The PDK used here is ASAP7 with modified .lib files: the timing, capacitance and power values were changed, while the .lef, .gds and wire RC files are unchanged. All results below are for the modified .lib, and differ from what the original PDK gives.

==> src/rtl/uart_rx_param.sv <==
// Parametrised UART receiver: configurable data width, optional odd/even parity,
// one or two stop bits, input synchroniser, start-glitch rejection and error flags.
module uart_rx_param #(
    parameter int CLKS_PER_BIT = 217,
    parameter int DATA_BITS    = 8,
    parameter int PARITY       = 0,
    parameter int STOP_BITS    = 1
) (
    input  logic                 i_Clock,
    input  logic                 i_Reset,
    input  logic                 i_RX_Serial,
    output logic                 o_RX_DV,
    output logic [DATA_BITS-1:0] o_RX_Byte,
    output logic                 o_Parity_Err,
    output logic                 o_Frame_Err,
    output logic                 o_Busy
);

    localparam int CNT_W = $clog2(CLKS_PER_BIT);
    localparam int IDX_W = $clog2(DATA_BITS) + 1;

    localparam logic [CNT_W-1:0] HALF_BIT  = CNT_W'((CLKS_PER_BIT - 1) / 2);
    localparam logic [CNT_W-1:0] LAST_CLK  = CNT_W'(CLKS_PER_BIT - 1);
    localparam logic [IDX_W-1:0] LAST_BIT  = IDX_W'(DATA_BITS - 1);
    localparam logic [IDX_W-1:0] LAST_STOP = IDX_W'(STOP_BITS - 1);

    typedef enum logic [2:0] {
        S_IDLE,
        S_START,
        S_DATA,
        S_PARITY,
        S_STOP,
        S_WAIT_HIGH
    } state_t;

    state_t                 r_State;
    logic                   r_Sync1;
    logic                   r_Sync2;
    logic [CNT_W-1:0]       r_Clk_Cnt;
    logic [IDX_W-1:0]       r_Bit_Idx;
    logic [DATA_BITS-1:0]   r_Data;
    logic                   r_Par_Err;
    logic                   r_Stop_Low;
    logic                   r_RX_DV;
    logic [DATA_BITS-1:0]   r_RX_Byte;
    logic                   r_Parity_Err;
    logic                   r_Frame_Err;
    logic                   w_Stop_Err;
    logic                   w_Data_Xor;

    // Idle-high reset value keeps a freshly reset receiver from seeing a false start.
    always_ff @(posedge i_Clock) begin
        if (i_Reset) begin
            r_Sync1 <= 1'b1;
            r_Sync2 <= 1'b1;
        end else begin
            r_Sync1 <= i_RX_Serial;
            r_Sync2 <= r_Sync1;
        end
    end

    assign w_Stop_Err = r_Stop_Low | ~r_Sync2;
    assign w_Data_Xor = ^{r_Data, r_Sync2};

    always_ff @(posedge i_Clock) begin
        if (i_Reset) begin
            r_State      <= S_IDLE;
            r_Clk_Cnt    <= '0;
            r_Bit_Idx    <= '0;
            r_Data       <= '0;
            r_Par_Err    <= 1'b0;
            r_Stop_Low   <= 1'b0;
            r_RX_DV      <= 1'b0;
            r_RX_Byte    <= '0;
            r_Parity_Err <= 1'b0;
            r_Frame_Err  <= 1'b0;
        end else begin
            r_RX_DV <= 1'b0;
            case (r_State)
                S_IDLE: begin
                    r_Clk_Cnt <= '0;
                    r_Bit_Idx <= '0;
                    if (!r_Sync2) begin
                        r_State <= S_START;
                    end
                end

                // A start bit that is high again at mid-bit is treated as noise.
                S_START: begin
                    if (r_Clk_Cnt == HALF_BIT) begin
                        r_Clk_Cnt <= '0;
                        r_Bit_Idx <= '0;
                        if (!r_Sync2) begin
                            r_State    <= S_DATA;
                            r_Par_Err  <= 1'b0;
                            r_Stop_Low <= 1'b0;
                        end else begin
                            r_State <= S_IDLE;
                        end
                    end else begin
                        r_Clk_Cnt <= r_Clk_Cnt + 1'b1;
                    end
                end

                // LSB arrives first, so shifting in from the top leaves it at bit 0.
                S_DATA: begin
                    if (r_Clk_Cnt == LAST_CLK) begin
                        r_Clk_Cnt <= '0;
                        r_Data    <= {r_Sync2, r_Data[DATA_BITS-1:1]};
                        if (r_Bit_Idx == LAST_BIT) begin
                            r_Bit_Idx <= '0;
                            r_State   <= (PARITY != 0) ? S_PARITY : S_STOP;
                        end else begin
                            r_Bit_Idx <= r_Bit_Idx + 1'b1;
                        end
                    end else begin
                        r_Clk_Cnt <= r_Clk_Cnt + 1'b1;
                    end
                end

                S_PARITY: begin
                    if (r_Clk_Cnt == LAST_CLK) begin
                        r_Clk_Cnt <= '0;
                        r_Par_Err <= (PARITY == 1) ? ~w_Data_Xor : w_Data_Xor;
                        r_State   <= S_STOP;
                    end else begin
                        r_Clk_Cnt <= r_Clk_Cnt + 1'b1;
                    end
                end

                S_STOP: begin
                    if (r_Clk_Cnt == LAST_CLK) begin
                        r_Clk_Cnt <= '0;
                        if (r_Bit_Idx == LAST_STOP) begin
                            r_Bit_Idx    <= '0;
                            r_RX_DV      <= 1'b1;
                            r_RX_Byte    <= r_Data;
                            r_Parity_Err <= r_Par_Err;
                            r_Frame_Err  <= w_Stop_Err;
                            r_State      <= w_Stop_Err ? S_WAIT_HIGH : S_IDLE;
                        end else begin
                            r_Bit_Idx  <= r_Bit_Idx + 1'b1;
                            r_Stop_Low <= w_Stop_Err;
                        end
                    end else begin
                        r_Clk_Cnt <= r_Clk_Cnt + 1'b1;
                    end
                end

                // A line held low (break) must not be mistaken for a new start bit.
                S_WAIT_HIGH: begin
                    r_Clk_Cnt <= '0;
                    if (r_Sync2) begin
                        r_State <= S_IDLE;
                    end
                end

                default: begin
                    r_State <= S_IDLE;
                end
            endcase
        end
    end

    assign o_RX_DV      = r_RX_DV;
    assign o_RX_Byte    = r_RX_Byte;
    assign o_Parity_Err = r_Parity_Err;
    assign o_Frame_Err  = r_Frame_Err;
    assign o_Busy       = (r_State != S_IDLE);

endmodule

==> config.mk <==
export PLATFORM = asap7
export DESIGN_NAME = uart_rx_param
export DESIGN_NICKNAME = d
export VERILOG_FILES = /design/src/rtl/uart_rx_param.sv
export SDC_FILE = /design/constraint.sdc
export NUM_CORES = 1
export LEC_CHECK = 0
export BC_NLDM_LIB_FILES = /design/modified/asap7sc7p5t_AO_RVT_FF_nldm_211120.lib /design/modified/asap7sc7p5t_INVBUF_RVT_FF_nldm_220122.lib /design/modified/asap7sc7p5t_OA_RVT_FF_nldm_211120.lib /design/modified/asap7sc7p5t_SIMPLE_RVT_FF_nldm_211120.lib /design/modified/asap7sc7p5t_SEQ_RVT_FF_nldm_220123.lib
export BUFFER_PORTS_ARGS = -buffer_cell BUFx2_ASAP7_75t_R
export CORE_AREA = 1 1 8.8 9
export CORNER = BC
export CTS_CLUSTER_DIAMETER = 8
export CTS_CLUSTER_SIZE = 16
export DETAILED_ROUTE_END_ITERATION = 8
export DIE_AREA = 0 0 9.8 10
export PLACE_DENSITY_LB_ADDON = 0.05
export SYNTH_ARGS = -nofsm -noshare
export SYNTH_HDL_FRONTEND = slang
export SYNTH_SLANG_ARGS = --single-unit
export TNS_END_PERCENT = 5
==> constraint.sdc <==
# times in ps, capacitances in fF
create_clock -name i_Clock -period 160 [get_ports i_Clock]
set_input_delay 40 -clock i_Clock [delete_from_list [all_inputs] [get_ports i_Clock]]
set_output_delay 40 -clock i_Clock [all_outputs]
set_load 1 [all_outputs]
==> asap7_excerpts/config.mk <==
# Some lines of asap7/config.mk
# The design's config.mk overrides what is set with ?=.
export DONT_USE_CELLS          = *x1p*_ASAP7* *xp*_ASAP7*
export DONT_USE_CELLS          += SDF* ICG*
export IO_PLACER_H             ?= M4
export IO_PLACER_V             ?= M5
export MIN_ROUTING_LAYER       ?= M2
export MIN_CLK_ROUTING_LAYER   ?= M4
export MAX_ROUTING_LAYER       ?= M7
==> asap7_excerpts/tech.lef <==
# Some lines of asap7/lef/asap7_tech_1x_201209.lef
LAYER M2
  TYPE ROUTING ;
  DIRECTION HORIZONTAL ;
  WIDTH 0.018 ;
  PITCH 0.045 0.036 ;
END M2
LAYER M3
  TYPE ROUTING ;
  DIRECTION VERTICAL ;
  PITCH 0.036 ;
  WIDTH 0.018 ;
END M3
LAYER M4
  TYPE ROUTING ;
  DIRECTION HORIZONTAL ;
  PITCH 0.048 ;
  WIDTH 0.024 ;
END M4
LAYER M5
  TYPE ROUTING ;
  DIRECTION VERTICAL ;
  PITCH 0.048 ;
  WIDTH 0.024 ;
END M5
LAYER M6
  TYPE ROUTING ;
  DIRECTION HORIZONTAL ;
  PITCH 0.064 ;
  WIDTH 0.032 ;
END M6
LAYER M7
  TYPE ROUTING ;
  DIRECTION VERTICAL ;
  PITCH 0.064 ;
  WIDTH 0.032 ;
  TYPE ROUTING ;
  DIRECTION VERTICAL ;
END M7
# Some lines of asap7/lef/asap7sc7p5t_28_R_1x_220121a.lef
SITE asap7sc7p5t
  CLASS CORE ;
  SIZE 0.054 BY 0.270 ;
END asap7sc7p5t
==> asap7_excerpts/setRC.tcl <==
# Some lines of asap7/setRC.tcl
# kohm/um and fF/um, for estimates until the routed wires are extracted.
set_layer_rc -layer M2 -resistance 4.62311E-02 -capacitance 1.84542E-01
set_layer_rc -layer M3 -resistance 3.63251E-02 -capacitance 1.53955E-01
set_layer_rc -layer M4 -resistance 2.03083E-02 -capacitance 1.89434E-01
set_layer_rc -layer M5 -resistance 1.93005E-02 -capacitance 1.71593E-01
set_layer_rc -layer M6 -resistance 1.18619E-02 -capacitance 1.76146E-01
set_layer_rc -layer M7 -resistance 1.25311E-02 -capacitance 1.47030E-01
set_wire_rc -signal -resistance 3.23151E-02 -capacitance 1.73323E-01
set_wire_rc -clock -resistance 5.13971E-02 -capacitance 1.44549E-01
==> asap7_excerpts/modified/cells.lib <==
/* Modified .lib (not the original ASAP7 values) */
/* An excerpt, not the whole library; the values are the modified ones that the flow read. It holds,
   for a selection of cell families, the type with the most total area after synthesis of the first
   run. It also covers part of the worst setup path after synthesis of the first run. Delay tables
   are given for some arcs of that path, cut to the rows and columns near its slews and loads. Where
   several tables fit an arc's edges, the slowest sets its delay; tables that set no delay on this
   path are left out. Further tables are examples, with their first few index points only. All files
   have the units and conditions of the first. Other cells, attributes and tables are omitted. */
/* /design/modified/asap7sc7p5t_AO_RVT_FF_nldm_211120.lib (modified) */
library (asap7sc7p5t_AO_RVT_FF_nldm_211120) {
  delay_model : table_lookup;
  capacitive_load_unit (1,ff);
  leakage_power_unit : "1pW";
  time_unit : "1ps";
  voltage_unit : "1V";
  nom_voltage : 0.77;
  lu_table_template (delay_template_7x7_x1) {
    variable_1 : input_net_transition;
    variable_2 : total_output_net_capacitance;
  }
  cell (AO21x1_ASAP7_75t_R) {
    area : 0.08748;
    leakage_power () {
      value : 96.7778;
    }
    pin (Y) {
      direction : output;
      function : "(A1 * A2) + (B)";
      timing () {
        related_pin : "B";
        timing_sense : positive_unate;
        timing_type : combinational;
        when : "(!A1 * A2)";
        cell_fall (delay_template_7x7_x1) {
          index_1 ("10, 20, 40");
          index_2 ("0.72, 1.44, 2.88");
          values ( \
            "12.7196, 14.4455, 17.4326", \
            "14.3695, 16.1126, 19.1178", \
            "16.9175, 18.7271, 21.794" \
          );
        }
      }
    }
    pin (A1) {
      direction : input;
      capacitance : 0.545607;
    }
    pin (A2) {
      direction : input;
      capacitance : 0.558072;
    }
    pin (B) {
      direction : input;
      capacitance : 0.558327;
    }
  }
}
/* /design/modified/asap7sc7p5t_INVBUF_RVT_FF_nldm_220122.lib (modified) */
library (asap7sc7p5t_INVBUF_RVT_FF_nldm_211120) {
  lu_table_template (delay_template_7x7_x1) {
    variable_1 : input_net_transition;
    variable_2 : total_output_net_capacitance;
  }
  cell (BUFx2_ASAP7_75t_R) {
    area : 0.0729;
    leakage_power () {
      value : 163.52;
    }
    pin (Y) {
      direction : output;
      function : "A";
    }
    pin (A) {
      direction : input;
      capacitance : 0.559731;
    }
  }
  cell (BUFx6f_ASAP7_75t_R) {
    area : 0.1458;
    pin (Y) {
      direction : output;
      function : "A";
      timing () {
        related_pin : "A";
        timing_sense : positive_unate;
        timing_type : combinational;
        cell_rise (delay_template_7x7_x1) {
          index_1 ("5, 10");
          index_2 ("2.88, 5.76");
          values ( \
            "8.3847, 9.65873", \
            "9.5664, 10.834" \
          );
        }
      }
    }
    pin (A) {
      direction : input;
      capacitance : 1.29317;
    }
  }
  cell (INVx1_ASAP7_75t_R) {
    area : 0.04374;
    leakage_power () {
      value : 43.0534;
    }
    pin (Y) {
      direction : output;
      function : "!A";
      timing () {
        related_pin : "A";
        timing_sense : negative_unate;
        timing_type : combinational;
        cell_rise (delay_template_7x7_x1) {
          index_1 ("5, 10");
          index_2 ("0.72, 1.44");
          values ( \
            "5.92027, 8.17137", \
            "7.60503, 10.0883" \
          );
        }
      }
    }
    pin (A) {
      direction : input;
      capacitance : 0.622182;
    }
  }
}
/* /design/modified/asap7sc7p5t_OA_RVT_FF_nldm_211120.lib (modified) */
library (asap7sc7p5t_OA_RVT_FF_nldm_211120) {
  lu_table_template (delay_template_7x7_x1) {
    variable_1 : input_net_transition;
    variable_2 : total_output_net_capacitance;
  }
  power_lut_template (power_template_7x7_x1) {
    variable_1 : input_transition_time;
    variable_2 : total_output_net_capacitance;
  }
  cell (OA211x2_ASAP7_75t_R) {
    area : 0.11664;
    leakage_power () {
      value : 236.22;
    }
    pin (Y) {
      direction : output;
      function : "(A1 * B * C) + (A2 * B * C)";
      timing () {
        related_pin : "B";
        timing_sense : positive_unate;
        timing_type : combinational;
        when : "(A1 * !A2 * C)";
        cell_rise (delay_template_7x7_x1) {
          index_1 ("5, 10");
          index_2 ("1.44, 2.88");
          values ( \
            "16.3879, 18.7444", \
            "17.2239, 19.5796" \
          );
        }
      }
      internal_power () {
        related_pin : "C";
        when : "(!A1 * A2 * B)";
        rise_power (power_template_7x7_x1) {
          index_1 ("5, 10, 20");
          index_2 ("1.44, 2.88");
          values ( \
            "0.31927, 0.327616", \
            "0.316309, 0.324373", \
            "0.312634, 0.319447" \
          );
        }
      }
    }
    pin (A1) {
      direction : input;
      capacitance : 0.405875;
    }
    pin (A2) {
      direction : input;
      capacitance : 0.427814;
    }
    pin (B) {
      direction : input;
      capacitance : 0.327763;
    }
    pin (C) {
      direction : input;
      capacitance : 0.335446;
    }
  }
}
/* /design/modified/asap7sc7p5t_SIMPLE_RVT_FF_nldm_211120.lib (modified) */
library (asap7sc7p5t_SIMPLE_RVT_FF_nldm_250407) {
  lu_table_template (delay_template_7x7) {
    variable_1 : input_net_transition;
    variable_2 : total_output_net_capacitance;
  }
  power_lut_template (power_template_7x7) {
    variable_1 : input_transition_time;
    variable_2 : total_output_net_capacitance;
  }
  cell (AND3x1_ASAP7_75t_R) {
    area : 0.08748;
    cell_leakage_power : 103.172;
    leakage_power () {
      value : 103.172;
    }
    pin (Y) {
      direction : output;
      function : "(A * B * C)";
    }
    pin (A) {
      direction : input;
      capacitance : 0.503058;
    }
    pin (B) {
      direction : input;
      capacitance : 0.471584;
    }
    pin (C) {
      direction : input;
      capacitance : 0.496971;
    }
  }
  cell (AND4x2_ASAP7_75t_R) {
    area : 0.11664;
    pin (Y) {
      direction : output;
      function : "(A * B * C * D)";
      timing () {
        related_pin : "C";
        timing_sense : positive_unate;
        timing_type : combinational;
        cell_rise (delay_template_7x7) {
          index_1 ("20, 40");
          index_2 ("2.88, 5.76, 11.52");
          values ( \
            "30.222, 35.3299, 43.9517", \
            "32.754, 37.914, 46.5687" \
          );
        }
      }
    }
    pin (A) {
      direction : input;
      capacitance : 0.505773;
    }
    pin (B) {
      direction : input;
      capacitance : 0.472504;
    }
    pin (C) {
      direction : input;
      capacitance : 0.470753;
    }
    pin (D) {
      direction : input;
      capacitance : 0.484405;
    }
  }
  cell (NAND2x1_ASAP7_75t_R) {
    area : 0.08748;
    cell_leakage_power : 138.743;
    leakage_power () {
      value : 138.743;
    }
    pin (Y) {
      direction : output;
      function : "(!A) + (!B)";
      timing () {
        related_pin : "B";
        timing_sense : negative_unate;
        timing_type : combinational;
        cell_rise (delay_template_7x7) {
          index_1 ("10, 20");
          index_2 ("0.72, 1.44");
          values ( \
            "9.75484, 12.3955", \
            "12.5578, 16.05" \
          );
        }
      }
      internal_power () {
        related_pin : "B";
        rise_power (power_template_7x7) {
          index_1 ("5, 10, 20");
          index_2 ("0.72, 1.44, 2.88");
          values ( \
            "0.207194, 0.22653, 0.244222", \
            "0.188973, 0.205749, 0.225262", \
            "0.182531, 0.192567, 0.206031" \
          );
        }
      }
    }
    pin (A) {
      direction : input;
      capacitance : 0.755286;
    }
    pin (B) {
      direction : input;
      capacitance : 0.756385;
    }
  }
  cell (NOR2x1_ASAP7_75t_R) {
    area : 0.08748;
    cell_leakage_power : 68.3506;
    leakage_power () {
      value : 68.3506;
    }
    pin (Y) {
      direction : output;
      function : "(!A * !B)";
    }
    pin (A) {
      direction : input;
      capacitance : 1.07855;
    }
    pin (B) {
      direction : input;
      capacitance : 1.09315;
    }
  }
  cell (NOR3x2_ASAP7_75t_R) {
    area : 0.2916;
    pin (Y) {
      direction : output;
      function : "(!A * !B * !C)";
      timing () {
        related_pin : "C";
        timing_sense : negative_unate;
        timing_type : combinational;
        cell_fall (delay_template_7x7) {
          index_1 ("10, 20");
          index_2 ("2.88, 5.76, 11.52");
          values ( \
            "13.904, 17.8183, 25.3229", \
            "17.2205, 21.1831, 28.7261" \
          );
        }
      }
    }
    pin (A) {
      direction : input;
      capacitance : 2.87147;
    }
    pin (B) {
      direction : input;
      capacitance : 2.80709;
    }
    pin (C) {
      direction : input;
      capacitance : 2.60556;
    }
  }
  cell (OR3x1_ASAP7_75t_R) {
    area : 0.08748;
    cell_leakage_power : 82.2716;
    leakage_power () {
      value : 82.2716;
    }
    pin (Y) {
      direction : output;
      function : "(A) + (B) + (C)";
    }
    pin (A) {
      direction : input;
      capacitance : 0.666769;
    }
    pin (B) {
      direction : input;
      capacitance : 0.625451;
    }
    pin (C) {
      direction : input;
      capacitance : 0.659193;
    }
  }
  cell (OR4x1_ASAP7_75t_R) {
    area : 0.10206;
    pin (Y) {
      direction : output;
      function : "(A) + (B) + (C) + (D)";
      timing () {
        related_pin : "C";
        timing_sense : positive_unate;
        timing_type : combinational;
        cell_fall (delay_template_7x7) {
          index_1 ("5, 10, 20");
          index_2 ("1.44, 2.88, 5.76, 11.52");
          values ( \
            "19.5254, 22.8185, 28.3627, 38.2435", \
            "20.1414, 23.4382, 28.9838, 38.8688", \
            "21.3758, 24.6728, 30.2203, 40.105" \
          );
        }
      }
    }
    pin (A) {
      direction : input;
      capacitance : 0.670069;
    }
    pin (B) {
      direction : input;
      capacitance : 0.625918;
    }
    pin (C) {
      direction : input;
      capacitance : 0.624581;
    }
    pin (D) {
      direction : input;
      capacitance : 0.643052;
    }
  }
  cell (XNOR2x2_ASAP7_75t_R) {
    area : 0.16038;
    cell_leakage_power : 280.944;
    leakage_power () {
      value : 280.944;
    }
    pin (Y) {
      direction : output;
      function : "(A * B) + (!A * !B)";
      timing () {
        related_pin : "A";
        timing_sense : non_unate;
        timing_type : combinational;
        cell_rise (delay_template_7x7) {
          index_1 ("5, 10");
          index_2 ("1.44, 2.88");
          values ( \
            "17.625, 19.5523", \
            "18.6071, 20.539" \
          );
        }
      }
    }
    pin (A) {
      direction : input;
      capacitance : 0.919904;
    }
    pin (B) {
      direction : input;
      capacitance : 0.862189;
    }
  }
}
/* /design/modified/asap7sc7p5t_SEQ_RVT_FF_nldm_220123.lib (modified) */
library (asap7sc7p5t_SEQ_RVT_FF_nldm_220123) {
  lu_table_template (delay_template_7x7) {
    variable_1 : input_net_transition;
    variable_2 : total_output_net_capacitance;
  }
  power_lut_template (passive_power_template_7x1) {
    variable_1 : input_transition_time;
  }
  cell (DFFHQNx1_ASAP7_75t_R) {
    area : 0.2916;
    leakage_power () {
      value : 283.312;
    }
    pin (QN) {
      direction : output;
      function : "IQN";
      timing () {
        related_pin : "CLK";
        timing_sense : non_unate;
        timing_type : rising_edge;
        cell_rise (delay_template_7x7) {
          index_1 ("5, 10, 20");
          index_2 ("2.88, 5.76, 11.52");
          values ( \
            "34.0263, 41.3196, 54.0862", \
            "35.2578, 42.5674, 55.3446", \
            "37.3366, 44.631, 57.3966" \
          );
        }
      }
    }
    pin (CLK) {
      direction : input;
      capacitance : 0.443708;
      internal_power () {
        when : "(!D * !QN)";
        fall_power (passive_power_template_7x1) {
          index_1 ("5, 10");
          values ( \
            "0.620447, 0.615439" \
          );
        }
      }
    }
    pin (D) {
      direction : input;
      capacitance : 0.528147;
    }
    ff (IQN,IQNN) {
      clocked_on : "CLK";
      next_state : "!D";
    }
  }
}
(results with the modified .lib)
Use of the excerpt's cells after synthesis of the first run
{ "synth_cell_usage": {"columns": ["cell", "count", "total_area_um2"], "rows": [
  ["DFFHQNx1", 38, 11.081],
  ["NAND2x1", 34, 2.974],
  ["OA211x2", 25, 2.916],
  ["BUFx2", 29, 2.114],
  ["XNOR2x2", 9, 1.443],
  ["INVx1", 32, 1.400],
  ["AND3x1", 13, 1.137],
  ["NOR2x1", 10, 0.875],
  ["OR3x1", 8, 0.700],
  ["AO21x1", 7, 0.612],
  ["BUFx6f", 3, 0.437],
  ["NOR3x2", 1, 0.292],
  ["AND4x2", 1, 0.117],
  ["OR4x1", 1, 0.102],
  ["types not in the excerpt (15)", 54, 5.876],
  ["all cells", 265, 32.076]
]} }

Worst setup path after synthesis of the first run, arc by arc
Ideal clock, no wire load.
{ "synth_launch": {"path_kind": "register to register", "launch_clock_arrival_ps": 0.0} }
{ "synth_arcs": {"columns": ["cell", "pins", "edges", "in_slew_ps", "fanout", "output_load_fF", "cell_delay_ps"], "rows": [
  ["DFFHQNx1", "CLK to QN", "rise to rise", 0.0, 6, 4.47, 36.8],
  ["AND4x2", "C to Y", "rise to rise", 27.8, 3, 3.62, 32.5],
  ["NOR3x2", "C to Y", "rise to fall", 18.2, 6, 3.46, 17.4],
  ["AO21x1", "B to Y", "fall to fall", 20.5, 2, 1.54, 16.4],
  ["OR4x1", "C to Y", "fall to fall", 8.9, 5, 2.98, 23.5],
  ["NAND2x1", "B to Y", "fall to rise", 14.8, 1, 0.33, 9.4],
  ["OA211x2", "B to Y", "rise to rise", 9.7, 1, 1.29, 16.9],
  ["BUFx6f", "A to Y", "rise to rise", 8.0, 1, 0.53, 8.1]
]} }
{ "synth_path_end": {"t_arrival_ps": 161.1, "required_time_ps": 148.3, "path_slack_ps": -12.8} }

(results with the modified .lib)
==> flow_metrics.tcl, run 1 <==
set metrics [dict create \
    status "finished, final reports clean" \
    layout_min_cycle_time_ps 157 \
    cts.sinks 38 \
    critical_path.top_delay_family "XOR/XNOR gates" \
    p_per_area_mw_per_mm2 26000 \
    hpwlAfterDp_um 396 \
    fp-row-count 29 \
    ys_types 29 \
    layout_commonest_cell "BUFx3" \
    crit_top_cell "XNOR2x2" \
    worstSetupPathType "register to register" \
    hold_buffers 0 \
    start_util_pct 53.1 \
    p_comb_share_pct 44.3 \
    final_core_util_pct 60.5 \
    clk_latency_ps 29 \
    vias_per_cell 6.21 \
    p_leak_uw 0.0484 \
    drt_iter0_drc 39 \
    async_flop_share_pct 0 \
    p_sw_share_pct 33.3 \
    num_antenna_cells 0 \
    fin_nets 296 \
    yosys_warnings 1 \
    skew_ps 2.51 \
    cpPeakStageDelay_ps 34 \
    synth_cells 265 \
    endpoint "r_Par_Err$_SDFFE_PP0P_" \
    syn_avg_cell_area_um2 0.121 \
    syn_to_final_growth_pct 14.1 \
    dp_cells 343 \
    fillCellCount 346 \
    clkSlewWorstSetupHoldPaths_ps 20 \
    dieArea_um2 98.0 \
    clockRootBuffer "BUFx2" \
    drive_gt1_share_pct 42.9 \
    cp.required_ps 183 \
    wl_per_cell_um 1.49 \
    max-cap-violations 0 \
    cp.depth 6 \
    post-route-cell-area_um2 36.6 \
    drcViolationCount 0 \
    h-tree-depth 2 \
    cts_tree "built" \
    grtUsageTotal_pct 7.09 \
    slew_headroom_pct 89.9 \
    place.port_buffers 14 \
    holdWs_ps 18.0 \
    antenna_left 0 \
    max_freq_mhz 6370 \
    die_h_um 10 \
    netlist_area_um2 32.1 \
    power_frac_clock_pct 20.4 \
    grt_pass1_wl_um 894 \
    die_w_um 9.80 \
    place.gp.congestion 0.513 \
    grt_overflow 0 \
    reg2reg_from "r_Sync2$_SDFF_PP1_" \
    worstMarginPinSlew_ps 32.4 \
    rsz0062_at_grt "no" \
    finalHoldViolCount 0 \
    setup_viol 0 \
    end_kind "register" \
    seq_area_frac_synth_pct 34.5 \
    worstPathMaxFanout 2 \
    ir_drop_mv 4.99 \
    layout.cells.non_filler 352 \
    cts_made_buffers 5 \
    final.setup.tns_ps 0 \
    startpoint_type "register" \
    hold_class "primary input to register" \
    synth_ff_type "DFFHQNx1" \
    final_cell_mix "BUFx3 (39), DFFHQNx1 (38), NAND2x1 (34)" \
    first_pass_iters 2 \
    grt_max_degree 28 \
    place_area_um2 35.8 \
    crit_chain "XNOR2x2, XNOR2x2, XNOR2x2, XNOR2x2, AND5x1, OA21x2" \
    p_seq_share_pct 35.3 \
    grt_pass1_vias 2033 \
    min_period_over_period_pct 98.1 \
    cts_buffer_depth 2 \
    crit_buf_inv 0 \
    wirelength_um 525 \
    core-area_um2 60.5 \
    arrival_ps 180 \
    io_pins 15 \
    crit_start "r_Sync2$_SDFF_PP1_" \
    internal-power_uw 636 \
    worstReg2RegEnd "r_Par_Err$_SDFFE_PP0P_" \
    slowest_stage "DFFHQNx1" \
    p_sw_uw 317 \
    r2r_setup_slack_ps 3 \
    vias 2185 \
    r2r.worst_path.cells 6 \
    syn_nets 268 \
    report.final.slew_viol_count 0 \
    ys_ff_latch 38 \
]
[cell usage after synthesis (3+ instances only)]
cell type	number	area (um^2)
BUFx2	29	2.11
INVx1	32	1.40
OAI21x1	6	0.700
AND4x1	5	0.510
AND3x1	13	1.14
DFFHQNx1	38	11.1
OA211x2	25	2.92
BUFx3	4	0.350
OA21x2	8	0.816
AOI21x1	4	0.467
XNOR2x2	9	1.44
NOR2x1	10	0.875
AO32x1	4	0.467
OR3x1	8	0.700
OR2x2	6	0.525
NAND2x1	34	2.97
BUFx6f	3	0.437
AO21x1	7	0.612
AND2x2	6	0.525
[worst min path at each step]
stage                       start                 end  slack (ps)  cells after the start
6_report              i_RX_Serial  r_Sync1$_SDFF_PP1_          18                      2
5_1_grt               i_RX_Serial  r_Sync1$_SDFF_PP1_          16                      2
2_1_floorplan  r_Sync1$_SDFF_PP1_  r_Sync2$_SDFF_PP1_          26                      1
3_5_place_dp   r_Sync1$_SDFF_PP1_  r_Sync2$_SDFF_PP1_          26                      1
4_1_cts               i_RX_Serial  r_Sync1$_SDFF_PP1_          18                      2
3_3_place_gp   r_Sync1$_SDFF_PP1_  r_Sync2$_SDFF_PP1_          27                      1
[stage by stage]
step | power (uW) | worst slack [ps]
6_report | 952 | 3.02
5_1_grt | 986 | 0.0465
2_1_floorplan | 671 | -10.7
3_5_place_dp | 767 | 0.903
3_3_place_gp | 767 | 2.13
4_1_cts | 953 | 1.32
[power groups by stage]
stage               registers [uW]  clock network (uW)  logic (uW)
detailed placement             348                   0         419
CTS                            336                 197         420
finish                         336                 194         422
global route                   337                 209         440
global placement               348                   0         419
floorplan                      350                   0         321
[flip-flops by register name, indices dropped and copies added, names as in the netlist]
register / count
o_Frame_Err: 1
o_Parity_Err: 1
o_RX_Byte: 8
o_RX_DV: 1
r_Bit_Idx: 4
r_Clk_Cnt: 8
r_Data: 8
r_Par_Err: 1
r_State: 3
r_Stop_Low: 1
r_Sync1: 1
r_Sync2: 1
[cell type report]
| class | instances | area (um^2) | area share, % |
|---|---|---|---|
| clock buffers | 6 | 0.539 | 1.47 |
| clock inverters | 2 | 0.146 | 0.398 |
| inverters | 33 | 1.46 | 3.98 |
| multi-input cells | 158 | 16.7 | 45.5 |
| flip-flops and latches | 38 | 11.1 | 30.3 |
| well taps | 58 | 1.69 | 4.62 |
| repair buffers | 57 | 5.02 | 13.7 |
[logic make-up (layout without fill, tap and decap cells)]
family	Yosys count	after routing	share of synthesized area (%)
AO/OA/AOI/OAI	58	58	20.5
XOR/XNOR	9	9	4.50
buffers and inverters	69	98	13.6
flip-flops	38	38	34.5
AND/OR/NAND/NOR	91	91	26.8
[routing by layer]
metal / up-vias / wire [um] / track usage (%)
M1: 921 / - / -
M5: 0 / 12 / 2.45
M3: 76 / 267 / 14.6
M6: 0 / 0 / 0
M2: 1174 / 215 / 15.2
M7: - / 0 / 0
M4: 14 / 29 / 1.97
[repair_timing]
| item | CTS | global route |
|---|---|---|
| setup endpoints to repair | 0 | 11 |
| resized for setup | 0 | 2 |
| endpoints found under the hold margin | 0 | 0 |
| setup buffers | 0 | 1 |
Note: power is estimated with default switching activity, not from simulation.
==> inputs of run 2 (changes only) <==
Settings changed: MAX_ROUTING_LAYER set to M5.
(results with the modified .lib)
==> run 2 against run 1 <==
Effect of this change:
- flip-flop and latch count did not move
- via count shrank 1.6%
- critical path depth is 1 higher
- cell area rose by 0.68%
- wire length decreased by 2.1%
- total power is 5.6% higher
- non-clock buffer count decreased by 1
- combinational power rose by 2%
- utilization up 0.41 points
- register-to-register slack about the same
- sequential share of layout area shrank 0.20 points
- hold slack improved by 1.7 ps
- critical endpoint is now r_Bit_Idx[0]$_SDFFE_PP0P_
==> flow_metrics.tcl, run 2 (synthesis results as in run 1) <==
set metrics [dict create \
    status "finished, final reports clean" \
    clockRootBuffer "BUFx2" \
    cts_buffer_depth 2 \
    dieArea_um2 98.0 \
    highest_layer "M5" \
    max-cap-violations 0 \
    power.total_uw 1010 \
    h-tree-depth 2 \
    fp-row-count 29 \
    wl_m2_um 211 \
    layout.cells.non_filler 351 \
    report.final.slew_viol_count 0 \
    r2r.worst_path.cells 7 \
    hold_class "primary input to register" \
    setup_ws_ps 3.63 \
    slew_headroom_pct 89.8 \
    grt_max_degree 28 \
    io_pins 15 \
    worstPathMaxFanout 11 \
    cts_resized 0 \
    setup_viol 0 \
    skew_ps 2.41 \
    syn_to_final_growth_pct 14.9 \
    grt_pass1_wl_um 868 \
    startpoint_type "register" \
    wl_m3_um 262 \
    clkSlewWorstSetupHoldPaths_ps 18 \
    grt_pass1_vias 2026 \
    grt_overflow 0 \
    r2r_setup_slack_ps 4 \
    layout_commonest_cell "DFFHQNx1" \
    drt_iter0_drc 76 \
    drcViolationCount 0 \
    grtUsageTotal_pct 8.77 \
    fillCellCount 364 \
    cts_made_buffers 5 \
    end_kind "register" \
    antenna_left 0 \
    max_freq_mhz 6400 \
    p_leak_uw 0.0490 \
    fin_nets 295 \
    place.port_buffers 14 \
    worstSetupPathType "register to register" \
    core-area_um2 60.5 \
    drive_gt1_share_pct 42.7 \
    hold_buffers 0 \
    start_util_pct 53.1 \
    cts_tree "built" \
    place.gp.congestion 0.538 \
    wl_per_cell_um 1.46 \
    finalHoldViolCount 0 \
    p_per_area_mw_per_mm2 27300 \
    die_h_um 10 \
    num_antenna_cells 0 \
    vias_per_cell 6.13 \
    dp_cells 343 \
    die_w_um 9.80 \
    final_core_util_pct 60.9 \
    hpwlAfterDp_um 393 \
    cts.sinks 38 \
    place_ws_ps 0.674 \
    worstMarginPinSlew_ps 32.7 \
    vias 2151 \
    layout_min_cycle_time_ps 156 \
    postCtsSetupBuffers 0 \
    rsz0062_at_grt "no" \
    first_pass_iters 3 \
    route.m4.wl_um 29 \
    final_cell_mix "DFFHQNx1 (38), BUFx3 (37), NAND2x1 (34)" \
    cp.required_ps 185 \
    arrival_ps 181 \
    clk_latency_ps 28 \
    wirelength_um 514 \
    ir_drop_mv 6.42 \
    min_period_over_period_pct 97.7 \
    holdPathStages 2 \
]
==> run 2: changes by cell type in the layout (fill, tap and decap cells not counted) <==
cell / before / now
AND2x4: 0 / 1
AND2x2: 6 / 5
BUFx8: 1 / 0
BUFx6f: 4 / 5
BUFx12: 0 / 2
BUFx3: 39 / 37
INVx3: 2 / 1
==> run 2: per-layer routing <==
metal / vias up / GRT usage (%)
M1: 919 / -
M2: 1157 / 14.2
M3: 63 / 14.5
M4: 12 / 1.89
M5: 0 / 1.84
M6: 0 / -
M7: - / -
==> run 2: metrics by stage <==
step | hold slack (ps) | area (um^2) | TNS [ps]
after global placement | 27.3 | 35.9 | 0
after floorplan | 25.5 | 32.1 | -169
final | 19.7 | 36.8 | 0
after CTS | 18.7 | 36.8 | 0
after detailed placement | 27.0 | 35.9 | 0
after global routing | 17.6 | 36.8 | 0
==> run 2: worst max-delay path, stage by stage (launching register included) <==
cell      delay [ps]
DFFHQNx1          34
NAND2x2           15
NOR3x1            15
BUFx6f            13
AO32x1            17
OR3x2             22
OA211x2           22
OA21x2            13
==> run 2: path summary, 6_finish.rpt <==
path / from / endpoint
worst min register to register: r_Sync1$_SDFF_PP1_ / r_Sync2$_SDFF_PP1_
worst max register to register: r_Clk_Cnt[0]$_SDFFE_PP0P_ / r_Bit_Idx[0]$_SDFFE_PP0P_
worst max-delay path: r_Clk_Cnt[0]$_SDFFE_PP0P_ / r_Bit_Idx[0]$_SDFFE_PP0P_
worst min-delay path: i_RX_Serial / r_Sync1$_SDFF_PP1_
==> run 2: area by class of cell <==
type | instances | area (um^2) | area share, %
clock buffer | 7 | 0.831 | 2.26
timing repair buffer | 56 | 4.99 | 13.5
sequential | 38 | 11.1 | 30.1
clock inverter | 1 | 0.0729 | 0.198
multi-input combinational | 158 | 16.7 | 45.4
tap | 58 | 1.69 | 4.59
inverter | 33 | 1.46 | 3.96
==> run 2: power breakdown <==
part | switching, uW | internal, uW
sequential | 15.1 | 324
clock | 110 | 127
combinational | 187 | 243
total | 312 | 694
